### src/rtl/detector_adc_sequencer_pkg.sv
// detector_adc_sequencer_pkg: shared state encoding and ADC frame constants for the LocTag detector path.
package detector_adc_sequencer_pkg;

    typedef enum logic [2:0] {IDLE, SETTLE, SHIFT, QUIET, DONE} seq_state_t;

    localparam int ADC_FRAME_BITS = 16;
    localparam int ADC_LEAD_ZEROS = 4;
    localparam int ADC_DATA_BITS  = ADC_FRAME_BITS - ADC_LEAD_ZEROS;

    // Defaults for a 16 MHz system clock: 2 MHz SCLK, 10 us detector settle.
    localparam int DEF_CLK_DIV       = 4;
    localparam int DEF_SETTLE_CYCLES = 160;
    localparam int DEF_BURST_LEN     = 8;
    localparam int DEF_QUIET_CYCLES  = 4;

    function automatic int count_width(input int a, input int b);
        return $clog2((a > b ? a : b) + 1);
    endfunction

endpackage

### src/rtl/detector_adc_sequencer_if.sv
// detector_adc_sequencer_if: ADC serial pins plus the sample stream handed to downstream consumers.
interface detector_adc_sequencer_if
    import detector_adc_sequencer_pkg::*;
#(
    parameter int DATA_BITS = ADC_DATA_BITS
);
    logic                 adc_cs_n;
    logic                 adc_sclk;
    logic                 adc_sdo;
    logic [DATA_BITS-1:0] sample_data;
    logic [7:0]           sample_index;
    logic                 sample_valid;

    modport master (
        output adc_cs_n, adc_sclk, sample_data, sample_index, sample_valid,
        input  adc_sdo
    );

    modport slave (
        input  adc_cs_n, adc_sclk, sample_data, sample_index, sample_valid,
        output adc_sdo
    );
endinterface

### src/rtl/detector_adc_sequencer_adc_serial_frame.sv
// adc_serial_frame: drives CS/SCLK for a single ADC frame and shifts SDO in, MSB first, on each SCLK rise.
module adc_serial_frame
    import detector_adc_sequencer_pkg::*;
#(
    parameter int CLK_DIV    = DEF_CLK_DIV,
    parameter int FRAME_BITS = ADC_FRAME_BITS,
    parameter int DATA_BITS  = ADC_DATA_BITS
) (
    input  logic                 clk,
    input  logic                 reset_n,
    input  logic                 start,
    input  logic                 stop,
    input  logic                 sdo,
    output logic                 cs_n,
    output logic                 sclk,
    output logic                 last,
    output logic [DATA_BITS-1:0] data
);
    localparam int DW = $clog2(CLK_DIV);
    localparam int RW = $clog2(FRAME_BITS + 1);

    logic [DW-1:0] div_cnt;
    logic [RW-1:0] rise_cnt;
    logic          tick;

    assign tick = div_cnt == DW'(CLK_DIV - 1);
    assign last = !cs_n && rise_cnt == RW'(FRAME_BITS);

    // Only the final DATA_BITS samples are kept; the leading frame bits fall off the top.
    always_ff @(posedge clk or negedge reset_n) begin
        if (!reset_n) begin
            cs_n     <= 1'b1;
            sclk     <= 1'b1;
            div_cnt  <= '0;
            rise_cnt <= '0;
            data     <= '0;
        end else if (stop || last) begin
            cs_n <= 1'b1;
            sclk <= 1'b1;
        end else if (start) begin
            cs_n     <= 1'b0;
            sclk     <= 1'b1;
            div_cnt  <= '0;
            rise_cnt <= '0;
        end else if (!cs_n) begin
            div_cnt <= tick ? '0 : div_cnt + 1'b1;
            if (tick) sclk <= ~sclk;
            if (tick && !sclk) begin
                data     <= {data[DATA_BITS-2:0], sdo};
                rise_cnt <= rise_cnt + 1'b1;
            end
        end
    end

endmodule

### src/rtl/detector_adc_sequencer.sv
// detector_adc_sequencer: enables the LT5534, waits for settle, then runs a burst of serial ADC conversions.
module detector_adc_sequencer
    import detector_adc_sequencer_pkg::*;
#(
    parameter int CLK_DIV       = DEF_CLK_DIV,
    parameter int SETTLE_CYCLES = DEF_SETTLE_CYCLES,
    parameter int FRAME_BITS    = ADC_FRAME_BITS,
    parameter int DATA_BITS     = ADC_DATA_BITS,
    parameter int BURST_LEN     = DEF_BURST_LEN,
    parameter int QUIET_CYCLES  = DEF_QUIET_CYCLES
) (
    input  logic clk,
    input  logic reset_n,
    input  logic start,
    input  logic trig_async,
    input  logic trig_en,
    input  logic abort,
    output logic det_en,
    output logic busy,
    output logic done,
    detector_adc_sequencer_if.master bus
);
    localparam int CW = count_width(SETTLE_CYCLES, QUIET_CYCLES);

    seq_state_t           state, state_n;
    logic [CW-1:0]        cnt, cnt_n;
    logic [7:0]           conv, conv_n;
    logic [1:0]           trig_sync;
    logic                 trig_prev;
    logic                 trig_rise, go, more;
    logic                 frame_start, frame_last, frame_cs_n, frame_sclk;
    logic                 valid_n;
    logic [DATA_BITS-1:0] frame_data;
    logic [DATA_BITS-1:0] sample_data;
    logic [7:0]           sample_index;
    logic                 sample_valid;

    assign trig_rise = trig_sync[1] & ~trig_prev;
    assign go        = start | (trig_rise & trig_en);
    assign more      = ({1'b0, conv} + 9'd1) < 9'(BURST_LEN);

    assign bus.adc_cs_n     = frame_cs_n;
    assign bus.adc_sclk     = frame_sclk;
    assign bus.sample_data  = sample_data;
    assign bus.sample_index = sample_index;
    assign bus.sample_valid = sample_valid;

    adc_serial_frame #(
        .CLK_DIV    (CLK_DIV),
        .FRAME_BITS (FRAME_BITS),
        .DATA_BITS  (DATA_BITS)
    ) u_frame (
        .clk     (clk),
        .reset_n (reset_n),
        .start   (frame_start),
        .stop    (abort),
        .sdo     (bus.adc_sdo),
        .cs_n    (frame_cs_n),
        .sclk    (frame_sclk),
        .last    (frame_last),
        .data    (frame_data)
    );

    always_comb begin
        state_n     = state;
        cnt_n       = cnt;
        conv_n      = conv;
        frame_start = 1'b0;
        valid_n     = 1'b0;
        case (state)
            IDLE: if (go && !abort) begin
                state_n = SETTLE;
                cnt_n   = CW'(SETTLE_CYCLES - 1);
                conv_n  = '0;
            end
            SETTLE: if (abort) state_n = IDLE;
            else if (cnt == '0) begin
                state_n     = SHIFT;
                frame_start = 1'b1;
            end else cnt_n = cnt - 1'b1;
            SHIFT: if (abort) state_n = IDLE;
            else if (frame_last) begin
                state_n = QUIET;
                cnt_n   = CW'(QUIET_CYCLES - 1);
                valid_n = 1'b1;
            end
            QUIET: if (abort) state_n = IDLE;
            else if (cnt != '0) cnt_n = cnt - 1'b1;
            else if (more) begin
                state_n     = SHIFT;
                conv_n      = conv + 1'b1;
                frame_start = 1'b1;
            end else state_n = DONE;
            default: state_n = IDLE;
        endcase
    end

    // Status outputs are decoded from the next state so they stay registered yet line up with it.
    always_ff @(posedge clk or negedge reset_n) begin
        if (!reset_n) begin
            state        <= IDLE;
            cnt          <= '0;
            conv         <= '0;
            det_en       <= 1'b0;
            busy         <= 1'b0;
            done         <= 1'b0;
            sample_data  <= '0;
            sample_index <= '0;
            sample_valid <= 1'b0;
            trig_sync    <= '0;
            trig_prev    <= 1'b0;
        end else begin
            state        <= state_n;
            cnt          <= cnt_n;
            conv         <= conv_n;
            det_en       <= state_n inside {SETTLE, SHIFT, QUIET};
            busy         <= state_n != IDLE;
            done         <= state_n == DONE;
            sample_valid <= valid_n;
            if (valid_n) begin
                sample_data  <= frame_data;
                sample_index <= conv;
            end
            trig_sync <= {trig_sync[0], trig_async};
            trig_prev <= trig_sync[1];
        end
    end

endmodule

### src/flat_wrapper.sv
// flat-port wrapper written by rule: the top's interface ports become plain ports
module detector_adc_sequencer_flat import detector_adc_sequencer_pkg::*;
#(
    parameter int CLK_DIV       = DEF_CLK_DIV,
    parameter int SETTLE_CYCLES = DEF_SETTLE_CYCLES,
    parameter int FRAME_BITS    = ADC_FRAME_BITS,
    parameter int DATA_BITS     = ADC_DATA_BITS,
    parameter int BURST_LEN     = DEF_BURST_LEN,
    parameter int QUIET_CYCLES  = DEF_QUIET_CYCLES
)
  (clk, reset_n, start, trig_async, trig_en, abort, det_en, busy, done, bus_adc_cs_n, bus_adc_sclk, bus_sample_data, bus_sample_index, bus_sample_valid, bus_adc_sdo);
  detector_adc_sequencer_if #(.DATA_BITS(DATA_BITS)) bus_i ();
  input  logic clk;
  input  logic reset_n;
  input  logic start;
  input  logic trig_async;
  input  logic trig_en;
  input  logic abort;
  output logic det_en;
  output logic busy;
  output logic done;
  output wire logic [$bits(bus_i.adc_cs_n)-1:0] bus_adc_cs_n;
  output wire logic [$bits(bus_i.adc_sclk)-1:0] bus_adc_sclk;
  output wire logic [$bits(bus_i.sample_data)-1:0] bus_sample_data;
  output wire logic [$bits(bus_i.sample_index)-1:0] bus_sample_index;
  output wire logic [$bits(bus_i.sample_valid)-1:0] bus_sample_valid;
  input wire logic [$bits(bus_i.adc_sdo)-1:0] bus_adc_sdo;
  assign bus_adc_cs_n = bus_i.adc_cs_n;
  assign bus_adc_sclk = bus_i.adc_sclk;
  assign bus_sample_data = bus_i.sample_data;
  assign bus_sample_index = bus_i.sample_index;
  assign bus_sample_valid = bus_i.sample_valid;
  assign bus_i.adc_sdo = bus_adc_sdo;
  detector_adc_sequencer #(.CLK_DIV(CLK_DIV), .SETTLE_CYCLES(SETTLE_CYCLES), .FRAME_BITS(FRAME_BITS), .DATA_BITS(DATA_BITS), .BURST_LEN(BURST_LEN), .QUIET_CYCLES(QUIET_CYCLES)) u_core (.clk(clk), .reset_n(reset_n), .start(start), .trig_async(trig_async), .trig_en(trig_en), .abort(abort), .det_en(det_en), .busy(busy), .done(done), .bus(bus_i));
endmodule
### config.mk
export PLATFORM = asap7
export DESIGN_NAME = detector_adc_sequencer_flat
export DESIGN_NICKNAME = d
export VERILOG_FILES = /design/src/rtl/detector_adc_sequencer_pkg.sv /design/src/rtl/detector_adc_sequencer_if.sv /design/src/rtl/detector_adc_sequencer_adc_serial_frame.sv /design/src/rtl/detector_adc_sequencer.sv /design/src/flat_wrapper.sv
export SDC_FILE = /design/constraint.sdc
export NUM_CORES = 1
export LEC_CHECK = 0
export BUFFER_PORTS_ARGS = -buffer_cell BUFx2_ASAP7_75t_R
export CAP_MARGIN = 20
export CORE_ASPECT_RATIO = 0.6
export CORE_UTILIZATION = 55
export CORNER = BC
export CTS_CLUSTER_SIZE = 14
export DETAILED_ROUTE_END_ITERATION = 10
export HOLD_SLACK_MARGIN = 8.0
export PLACE_DENSITY = 0.76
export SETUP_SLACK_MARGIN = 5.0
export SLEW_MARGIN = 20
export SYNTH_ARGS = -nofsm -noshare
export SYNTH_HDL_FRONTEND = slang
export SYNTH_SLANG_ARGS = --single-unit
### constraint.sdc
# times in ps, capacitances in fF
create_clock -name clk -period 240 [get_ports clk]
set_input_delay 12 -clock clk [delete_from_list [all_inputs] [get_ports clk]]
set_output_delay 12 -clock clk [all_outputs]
set_load 0.5 [all_outputs]
---- Yosys cells after proc, flatten, opt, wreduce, memory -nomap -nowiden ----
Index checks and enable logic that the tools add are counted.
operators by class
  add/sub/neg operators ................... 5
  $lt $le $gt $ge ......................... 1
  eq/ne operators ......................... 20
  mux-type cells .......................... 43
  bitwise gates (word level) .............. 8
  reduce and logical (&&, ||, !) cells .... 23
operators by type and width
  operator             count
  $mux 8               11
  $pmux 8 s4           1
  $mux 3               8
  $pmux 8 s2           1
  $mux 5               3
  $mux 1               14
  $eq 3x2->1 const B   4
  $ne 2x2->1 const B   6
  $pmux 3 s4           1
  $add 8x1->9 const B  1
  $lt 9x4->1 const B   1
  $reduce_bool 3->1    3
  $add 8x1->8 const B  1
  $logic_not 8->1      1
  $ne 2x1->1 const B   4
  $reduce_and 8->1     1
  $reduce_bool 8->1    1
  $sub 8x1->8 const B  1
  $eq 3x1->1 const B   2
  $mux 2               3
  $reduce_bool 2->1    3
  $add 5x1->5 const B  1
  $eq 5x5->1 const B   1
  $not 1->1            5
  16 further kinds     22
storage, ports and cells
  flip-flop bits (word level) ............. 67
  output and inout bits ................... 26

---- Longest topological paths before layout ----
Gate-level depths: netlist of the first run.
  depth after elaboration ................. 9
  depth in mapped cells ................... 7

---- By module ----
A second synthesis of the first run with hierarchy kept.
second synthesis, totals
  cell total of the unflattened synthesis .. 319
  area, all modules ....................... 47.910 µm²
by module, submodules not included
  module                  instances  cells each  area each (µm²)  seq. area each (µm²)
  detector_adc_sequencer  1          208         31.274           17.438
  adc_serial_frame        1          111         16.636           7.961

---- Worst setup path after synthesis of the first run ----
OpenSTA, ideal clock, no wires.
  kind .................................... reg-to-reg
  from .................................... register u_core.cnt[3]
  to ...................................... register u_core.u_frame.data[10]
  library setup time ...................... 15.2 ps
  data arrival time ....................... 205.4 ps
  required time ........................... 224.8 ps
  path slack .............................. 19.4 ps
  cell stages (with the launch flop) ...... 7
  path buffers ............................ 1
  cell sequence ........................... DFFASRHQNx1 -> AND5x2 -> AND4x2 -> AOI211x1 -> BUFx6f -> AND2x2 -> AOI21x1
on the way
  longest elaborated chain between the ends .. 6
  elaborated cells between the ends (all ways) .. 9
  those cells by class .................... 5 x mux; 1 x bitwise; 3 x reduce/logical
ends and longest elaborated chain
  element                                               line                                                        text
  start, declared                                       detector_adc_sequencer.sv:26                                logic [CW-1:0] cnt, cnt_n;
  start signal, assigned                                detector_adc_sequencer.sv:114                               cnt <= cnt_n;
  $reduce_bool 8->1 or $logic_not 8->1 (tied branches)  detector_adc_sequencer.sv:88, detector_adc_sequencer.sv:77
  $mux 1, on equally long branches                      detector_adc_sequencer.sv:88, detector_adc_sequencer.sv:77
  $mux 1, on equally long branches                      detector_adc_sequencer.sv:87, detector_adc_sequencer.sv:76
  $pmux 1 s2 (*)                                        detector_adc_sequencer.sv:70                                case (state)
  $not 1->1 (no line) (*)                               --
  $reduce_and 4->1 (no line) (*)                        --
  end signal, assigned                                  detector_adc_sequencer_adc_serial_frame.sv:49               data <= {data[DATA_BITS-2:0], sdo};
  end, declared                                         detector_adc_sequencer_adc_serial_frame.sv:17               output logic [DATA_BITS-1:0] data
Mark *: on every way between the ends. The rest lies on a longest branch, timed or not.
A chain may end at the register's enable or synchronous reset.

---- Worst setup path in the final report of the first run ----
  from .................................... register u_core.cnt[1]
  to ...................................... register u_core.conv[3]
on the way
  longest elaborated chain between the ends .. 3
ends and longest elaborated chain
  element                     line                           text
  $reduce_bool 8->1           detector_adc_sequencer.sv:88   else if (cnt != '0) cnt_n = cnt - 1'b1;
  $ne 2x2->1 (no line)        --
  $reduce_and 5->1 (no line)  --
  end signal, assigned        detector_adc_sequencer.sv:115  conv <= conv_n;
  end, declared               detector_adc_sequencer.sv:27   logic [7:0] conv, conv_n;
Every way passes these cells.

==> results of run 1 <==
[power groups by stage]
stage	sequential, W	clock, W	combinational (W)
3_3_place_gp	0.000335	0	0.0000781
5_1_grt	0.000327	0.000345	0.0000894
4_1_cts	0.000327	0.000331	0.0000840
3_5_place_dp	0.000335	0	0.0000788
6_report	0.000326	0.000329	0.0000843
2_1_floorplan	0.000334	0	0.0000534
[synthesized netlist by cell type (3+ instances only)]
library cell   n  share of area, %
AND2x2        21               3.8
AND3x1        14               2.5
AND4x1         6               1.3
AO21x1         7               1.3
AO221x1        5               1.5
AO31x2         3               1.5
AO32x1         4              0.97
AOI211x1       3               1.1
AOI21x1       14               3.4
BUFx2          8               1.2
DFFASRHQNx1   66                52
INVx1         49               4.5
NAND2x1       30               5.5
NOR2x1        15               2.7
OA211x2        3              0.73
OA21x2        25               5.3
OA22x2         3              0.91
OAI21x1        5               1.2
OR3x1         11               2.0
OR4x1          6               1.3
[flip-flops by register name, summed over array words and instances, names as in the netlist]
| name | count |
|---|---|
| u_core.done | 1 |
| u_core.u_frame.cs_n | 1 |
| u_core.bus.sample_valid | 1 |
| u_core.u_frame.rise_cnt | 5 |
| u_core.bus.sample_data | 12 |
| u_core.bus.sample_index | 8 |
| u_core.u_frame.data | 12 |
| u_core.u_frame.sclk | 1 |
| u_core.cnt | 8 |
| u_core.u_frame.div_cnt | 2 |
| u_core.busy | 1 |
| u_core.det_en | 1 |
| u_core.trig_prev | 1 |
| u_core.trig_sync | 2 |
| u_core.state | 2 |
| u_core.conv | 8 |
[critical path: stages, from the launching register on]
cell         delay [ps]
DFFASRHQNx1          56
AND3x1               33
BUFx3                21
AND4x1               30
AO21x1               19
AND4x1               40
NOR2x1               12
[what timing repair did]
item	4_1_cts	5_1_grt
setup buffers	0	0
hold buffers	14	0
endpoints found under the hold margin	30	0
[worst max path at each step]
stage                    startpoint                      end  cells past startpoint
detailed placement    u_core.cnt[1]           u_core.conv[3]                      6
global route        u_core.state[0]  u_core.u_frame.data[10]                      6
CTS                   u_core.cnt[1]           u_core.conv[3]                      6
floorplan             u_core.cnt[3]  u_core.u_frame.data[10]                      6
finish                u_core.cnt[1]           u_core.conv[3]                      6
global placement    u_core.state[0]  u_core.u_frame.data[10]                      6
[through the flow]
stage / area (µm²) / util, % / hold slack, ps / std cells / worst slack (ps)
global placement: 54.9 / 65.0 / 13.1 / 466 / 28.4
CTS: 57.8 / 68.4 / 9.15 / 496 / 20.8
finish: 57.8 / 68.4 / 10.3 / 496 / 19.6
detailed placement: 54.9 / 65.0 / 13.3 / 466 / 26.5
floorplan: 50.9 / - / -13.8 / 382 / 19.4
global route: 57.8 / 68.4 / 9.26 / 496 / 12.1
[cells by family (layout without fill, tap and decap cells)]
family	after synthesis	after routing
AND/OR/NAND/NOR	113	113
AO/OA/AOI/OAI	75	75
flip-flops	66	66
buffers and inverters	61	123
other	1	66
XOR/XNOR	1	1
[layout make-up]
class	count	area [µm²]
Clock buffer	13	1.63
Tie cell	66	2.89
Tap cell	52	1.52
Fill cell	464	26.7
Multi-Input combinational cell	189	19.9
Sequential cell	66	25.0
Clock inverter	3	0.233
Inverter	50	2.20
Timing Repair Buffer	57	4.37
[routing by layer]
layer / share of wire (%) / track usage (%)
M2: 40 / 22.1
M3: 45 / 14.7
M7: 0 / 0
M5: 2.7 / 2.68
M4: 12 / 3.41
M6: 0 / 0
==> impl_metrics.csv, run 1 <==
group,metric,value,unit
run_status,outcome,"finished clean",
route,drtIter0Drc,57,
sta,drv_slew,0,
sta,max_slew_margin,73.1,%
cts,cts_sinks,66,
synth,synthFlopType,"DFFASRHQNx1",
cts,clk_latency,46,ps
critical_path,worstPathRequired,280,ps
power,p_sw_share,28.4,%
cts,cts_inserted_buffers,9,
cts,clockBufferDepth,2,
route,ant_nets,0,
sta,tightest_slew,86.2,ps
sta,min_period,220,ps
critical_path,worstSetupEndpointType,"flop",
synth,syn_avg_cell_area,0.152,µm²
critical_path,worstSetupPathType,"flop to flop",
synth,synth_comb_area_leader,"simple AND/OR/NAND/NOR gates",
placed_design,gp_congestion,0.616,
sta,period_share,91.9,%
power,peakVddDrop,4010,µV
synth,synthAdderAreaFrac,0,%
floorplan,io_pins,33,
min_path,min_from,"abort",
grt,grt_start_max_net_pins,42,
critical_path,worstPathArrival,261,ps
critical_path,reg2regPathDepth,6,
run,maxCapViolCount,0,
sta,max_freq,4540,MHz
synth,synthArstFlopShare,100,%
critical_path,rr_endpoint,"u_core.conv[3]",
critical_path,r2r_slack,20,ps
final_layout,mostFrequentLayoutCells,"DFFASRHQNx1 (66), TIEHIx1 (66), INVx1 (49)",
placed_design,dp_hpwl,635,µm
floorplan,initial_utilization,56.9,%
cts,cts-root-buf,"BUFx4",
critical_path,cp-start-kind,"flop",
grt,grt_pass1_wl,1430,µm
critical_path,crit_fanout,7,
grt,overflow,0,
floorplan,die_y,9.24,µm
synth,synth_warnings,1,
synth,synth-compound-area-share,19.1,%
critical_path,regToRegStartpoint,"u_core.cnt[1]",
cts,cts.reportedPaths.clkPinSlew,17,ps
route,drc,0,
floorplan,rows,26,
synth,yosys.area_share.simple,22.0,%
synth,synth-seq-cells,66,
power,seqPwrFrac,44.1,%
synth,netlist_area,48.1,µm²
floorplan,fp.dieW,14.1,µm
route,vias,3311,
power,p_per_area,12800,nW/µm²
sta,finClkSkew,3.23,ps
route,wl_m3,389,µm
synth,ys_seq_area_share,52.0,%
sta,setup_viol,0,
route,dr.pass1.iters,3,
route,wl_per_cell,1.74,µm
final_layout,final_nets,446,
power,power_frac_comb,11.4,%
route,wl_m4,102,µm
cts,h-tree-depth,3,
floorplan,dieArea,130,µm²
final_layout,drive_gt1_share,30.4,%
sta,setup_tns,0,ps
power,p_switching,0.000210,W
min_path,whs_path_depth,5,
power,p_int,0.000530,W
route,wl,862,µm
cts,ctsResizeCount,0,
power,p_leak,28.7,nW
final_layout,diodes,0,
power,clockPowerShare,44.5,%
min_path,min_path_type,"input port to flop",
sta,hold_viol,0,
route,viasPerCell,6.68,
synth,synth_xor_area_share,0.333,%
floorplan,core-area,84.5,µm²
power,p_total,0.000740,W
grt,grt_pass1_vias,3027,
final_layout,syn_to_final_growth,20.2,%
sta,rsz0062_at_grt,"false",
synth,ys_types,35,
cts,cts_tree,"done",
min_path,min_to,"u_core.done",
synth,synthCells,317,
route,wl_m2,346,µm
grt,grtUsageTotal,8.62,%
placed_design,port_buffers,32,
Note: power is estimated with default switching activity, not from simulation.
==> run 2, diff against run 1 <==
- CORE_ASPECT_RATIO: 0.6 -> 0.75
==> impl_metrics.csv, run 2 (synthesis results as in run 1) <==
group,metric,value,unit
sta,period_share,93.6,%
cts,ctsResizeCount,0,
route,vias,3230,
final_layout,fin_cells,500,
placed_design,dp_hpwl,567,µm
floorplan,fp.dieW,12.8,µm
critical_path,crit_fanout,19,
sta,max_slew_margin,66.2,%
route,wl,801,µm
sta,drv_slew,0,
final_layout,final_nets,444,
cts,h-tree-depth,3,
sta,max_freq,4450,MHz
power,p_per_area,12300,nW/µm²
run_status,outcome,"finished clean",
route,drtIter0Drc,46,
sta,setup_tns,0,ps
critical_path,rr_endpoint,"u_core.u_frame.data[7]",
critical_path,r2r_slack,15,ps
grt,grt_pass1_vias,2963,
run,maxCapViolCount,0,
final_layout,drive_gt1_share,30.1,%
placed_design,place_inst,469,
critical_path,worstPathArrival,257,ps
route,wl_m4,78,µm
final_layout,diodes,0,
placed_design,gp_congestion,0.537,
cts,cts_sinks,66,
cts,clk_latency,48,ps
floorplan,io_pins,33,
final_layout,fillers,475,
min_path,min_path_type,"input port to asynchronous set/reset pin",
cts,cts.reportedPaths.clkPinSlew,17,ps
sta,finClkSkew,3.74,ps
floorplan,initial_utilization,57.2,%
sta,tightest_slew,108,ps
sta,hold_viol,0,
cts,cts-root-buf,"BUFx4",
final_layout,top_regs,"u_core.bus.sample_data: 12 flops, u_core.u_frame.data: 12 flops",
power,p_leak,28.2,nW
critical_path,timing.critical_path.to,"u_core.u_frame.data[7]",
route,drc,0,
critical_path,crit_path_start,"u_core.cnt[0]",
grt,grtUsageTotal,8.21,%
critical_path,regToRegStartpoint,"u_core.cnt[0]",
final_layout,mostFrequentLayoutCells,"DFFASRHQNx1 (66), TIEHIx1 (66), INVx1 (49)",
critical_path,worstSetupPathType,"flop to flop",
grt,grt_start_max_net_pins,42,
power,peakVddDrop,5340,µV
final_layout,multiInputGateArea,19.9,µm²
sta,setup_viol,0,
route,ant_nets,0,
cts,clockBufferDepth,2,
grt,overflow,0,
critical_path,worstSetupEndpointType,"flop",
route,wl_m3,378,µm
placed_design,port_buffers,32,
sta,min_period,225,ps
route,dr.pass1.iters,3,
final_layout,regArea,25.0,µm²
critical_path,worstPathRequired,273,ps
floorplan,die_y,10.1,µm
cts,cts_inserted_buffers,9,
route,viasPerCell,6.46,
cts,postCtsSetupRepairBufs,0,
route,top_layer,"M5",
floorplan,core-area,84.1,µm²
final_layout,syn_to_final_growth,19.7,%
route,wl_per_cell,1.60,µm
cts,cts_tree,"done",
floorplan,dieArea,129,µm²
critical_path,cp-start-kind,"flop",
critical_path,reg2regPathDepth,6,
placed_design,dpl_cell_area,54.8,µm²
floorplan,rows,29,
final_layout,final_cell_area,57.6,µm²
route,wl_m2,325,µm
grt,grt_pass1_wl,1370,µm
sta,rsz0062_at_grt,"false",
[run 2: cell types whose count changed in the layout (fill, tap and decap cells not counted)]
cell / previous run / this run
BUFx8: 1 / 0
BUFx3: 10 / 7
BUFx12: 2 / 1
INVx5: 0 / 2
BUFx2: 47 / 48
[run 2: per-layer routing]
metal / up-vias / global-route usage [%]
M7: - / 0
M6: 0 / 0
M5: 0 / 2.30
M4: 24 / 3.05
M3: 156 / 15.5
M2: 1809 / 19.7
M1: 1241 / -
[run 2: layout make-up]
type	count	area share, %
tap	58	2.94
tie	66	5.01
sequential	66	43.5
clock buffer	11	2.13
timing repair buffer	55	7.27
inverter	50	3.82
clock inverter	5	0.760
multi-input combinational	189	34.6
[run 2: how the worst min path moves through the flow]
stage                from             endpoint  slack (ps)  depth (start not counted)
2_1_floorplan     reset_n  u_core.u_frame.cs_n         -14                          0
3_3_place_gp   trig_async  u_core.trig_sync[0]          13                          1
3_5_place_dp   trig_async  u_core.trig_sync[0]          13                          1
4_1_cts             abort          u_core.done          10                          5
5_1_grt        trig_async  u_core.trig_sync[0]          10                          5
6_report          reset_n  u_core.u_frame.sclk          10                          5
[run 2: what timing repair did]
action / in CTS / in global routing
hold buffers: 15 / 0
hold endpoints to repair: 43 / 0
setup endpoints to repair: 0 / 0
[run 2: report_power, final]
group          leakage [nW]  switching, W   total, W  internal, W
combinational          19.2     0.0000500  0.0000852    0.0000352
clock                  1.28      0.000162   0.000298     0.000136
sequential             7.72    0.00000621   0.000325     0.000319
total                  28.2      0.000218   0.000708     0.000490
[run 2: through the flow]
stage,utilization [%],worst slack [ps],hold WS [ps],total power (W)
6_report,68.4,15.4,9.99,0.000708
2_1_floorplan,-,19.4,-13.8,0.000387
3_3_place_gp,65.2,22.3,13.1,0.000412
4_1_cts,68.4,18.7,9.74,0.000712
5_1_grt,68.4,9.96,9.66,0.000730
3_5_place_dp,65.2,21.9,13.1,0.000413
[run 2: critical path, stage by stage, from the launching register on]
cell and delay [ps]:
DFFASRHQNx1 51, AND3x1 43, AND4x2 41, AOI211x1 15
BUFx3 26, AND2x2 21, AOI21x1 9
==> run 3, diff against run 2 <==
- SYNTH_HIERARCHICAL: default -> 1
- SYNTH_MINIMUM_KEEP_SIZE: default -> 0
==> impl_metrics.csv, run 3 <==
group,metric,value,unit
route,wl_m2,314,µm
route,ant_nets,0,
final_layout,diodes,0,
critical_path,crit_fanout,16,
sta,fin_ws,9.58,ps
synth,synth_top_area_share,53.0,%
final_layout,final_nets,454,
route,wl_per_cell,1.60,µm
route,drtIter0Drc,88,
sta,max_freq,4340,MHz
sta,min_period,230,ps
grt,grt_start_max_net_pins,43,
power,p_leak,29.7,nW
grt,grt_pass1_vias,3007,
synth,synthArstFlopShare,100,%
cts,cts-root-buf,"BUFx4",
critical_path,worstSetupEndpointType,"flop",
sta,tightest_slew,92.4,ps
sta,rsz0062_at_grt,"false",
cts,postCtsSetupRepairBufs,0,
final_layout,top_regs,"u_core/bus.sample_data: 12 flops, u_core/u_frame/data: 12 flops",
cts,cts_inserted_buffers,9,
final_layout,syn_to_final_growth,20.4,%
synth,synthTopCellsByArea,"DFFASRHQNx1 (53%), OA21x2 (6.0%), INVx1 (5.2%), AND3x1 (4.0%), AO21x1 (3.3%)",
critical_path,cp-start-kind,"flop",
sta,finClkSkew,3.28,ps
floorplan,io_pins,33,
final_layout,final_core_util,68.5,%
placed_design,place_inst,483,
synth,synth.most_common_cell,"DFFASRHQNx1",
cts,clockBufferDepth,2,
route,viasPerCell,6.46,
route,dr.pass1.iters,3,
floorplan,rows,29,
cts,clk_latency,46,ps
synth,synth_warnings,34,
floorplan,dieArea,129,µm²
synth,synth.largest_area_cell,"DFFASRHQNx1",
synth,ys_seq_area_share,53.0,%
placed_design,dp_hpwl,595,µm
critical_path,worstPathRequired,272,ps
floorplan,fp.dieW,12.8,µm
floorplan,initial_utilization,56.9,%
final_layout,drive_gt1_share,33.3,%
power,peakVddDrop,4430,µV
power,p_total,0.000721,W
cts,cts_tree,"done",
route,wl_m3,397,µm
cts,cts_sinks,67,
final_layout,fin_cells,509,
synth,synthFlopType,"DFFASRHQNx1",
placed_design,port_buffers,32,
route,vias,3286,
synth,netlist_area,47.9,µm²
synth,synth_common_cells,"DFFASRHQNx1 (67), INVx1 (57), OA21x2 (28), AND3x1 (22), AO21x1 (18)",
grt,grt_pass1_wl,1370,µm
synth,syn_avg_cell_area,0.150,µm²
final_layout,fillers,423,
run_status,outcome,"finished clean",
sta,setup_viol,0,
critical_path,worstPathArrival,262,ps
synth,ys_types,39,
sta,drv_slew,0,
sta,hold_viol,0,
route,drc,0,
floorplan,die_y,10.1,µm
run,maxCapViolCount,0,
power,p_per_area,12500,nW/µm²
route,wl_m4,82,µm
placed_design,pre_cts_ws,17.9,ps
cts,h-tree-depth,3,
synth,synthCells,319,
critical_path,worstSetupPathType,"flop to flop",
route,wl,815,µm
sta,setup_tns,0,ps
grt,overflow,0,
placed_design,gp_congestion,0.536,
grt,grtUsageTotal,8.21,%
min_path,min_path_type,"input port to asynchronous set/reset pin",
final_layout,mostFrequentLayoutCells,"DFFASRHQNx1 (67), TIEHIx1 (67), INVx1 (57)",
synth,synth-seq-cells,67,
floorplan,core-area,84.1,µm²
sta,max_slew_margin,71.1,%
sta,period_share,96.0,%
cts,cts.reportedPaths.clkPinSlew,17,ps
==> run 3: timing repair <==
action / 4_1_cts / 5_1_grt
setup endpoints to repair: 0 / 0
hold buffers: 11 / 0
resized for setup: 0 / 0
hold endpoints to repair: 29 / 0
==> run 3: layer usage <==
metal	track usage [%]	part of all wire (%)	vias to the layer above
M7	0	0	-
M5	2.01	2.5	0
M6	0	0	0
M2	19.3	39	1827
M4	3.05	10	22
M3	16.0	49	196
M1	-	-	1241
==> run 3: final timing paths <==
check                                    start                    endpoint  slack, ps  depth (start not counted)
max                             u_core/conv[1]  u_core/u_frame/rise_cnt[3]         10                          8
min                                    reset_n  u_core/u_frame/rise_cnt[1]         10                          5
max reg2reg                     u_core/conv[1]  u_core/u_frame/rise_cnt[3]         10                          8
min reg2reg                u_core/trig_sync[0]         u_core/trig_sync[1]         32                          1
max in group asynchronous              reset_n         u_core/u_frame/cs_n        174                          5
min in group clk                    trig_async         u_core/trig_sync[0]         11                          5
==> run 3: power by group <==
| part | internal, W | total, W | switching, W |
|---|---|---|---|
| Clock | 0.000122 | 0.000281 | 0.000159 |
| Sequential | 0.000301 | 0.000313 | 0.0000121 |
| Combinational | 0.0000558 | 0.000128 | 0.0000720 |
| Total | 0.000478 | 0.000721 | 0.000243 |
==> run 3: area by class of cell <==
cell class | instances | area [µm²] | share of cell area [%]
Clock buffer | 10 | 1.09 | 1.90
Multi-Input combinational cell | 175 | 18.0 | 31.2
Timing Repair Buffer | 67 | 5.41 | 9.38
Tap cell | 58 | 1.69 | 2.93
Sequential cell | 67 | 25.4 | 44.0
Tie cell | 67 | 2.93 | 5.08
Clock inverter | 5 | 0.437 | 0.758
Inverter | 60 | 2.71 | 4.70
==> run 3: through the flow <==
stage | instance area [µm²] | hold slack (ps)
after floorplan | 50.9 | -13.8
after global placement | 55.3 | 13.1
after detailed placement | 55.3 | 13.1
after CTS | 57.7 | 9.15
after global routing | 57.7 | 8.54
final | 57.7 | 10.2
==> run 3: kinds of logic after synthesis <==
logic type | count (synthesis) | synth area share (%)
other | 2 | 0.183
AOI/OAI and AO/OA | 76 | 17.7
buffers and inverters | 75 | 9.34
and+or+nand+nor | 97 | 19.1
xor gates and xnor gates | 2 | 0.670
DFF | 67 | 53.0
==> run 3: critical path, stage by stage, from the launching register on <==
cell and delay, ps:
DFFASRHQNx1 44, OR3x1 29, NAND2x1 18, INVx1 7
OA211x2 23, OR5x1 39, BUFx6f 23, AOI211x1 13
AO21x2 16
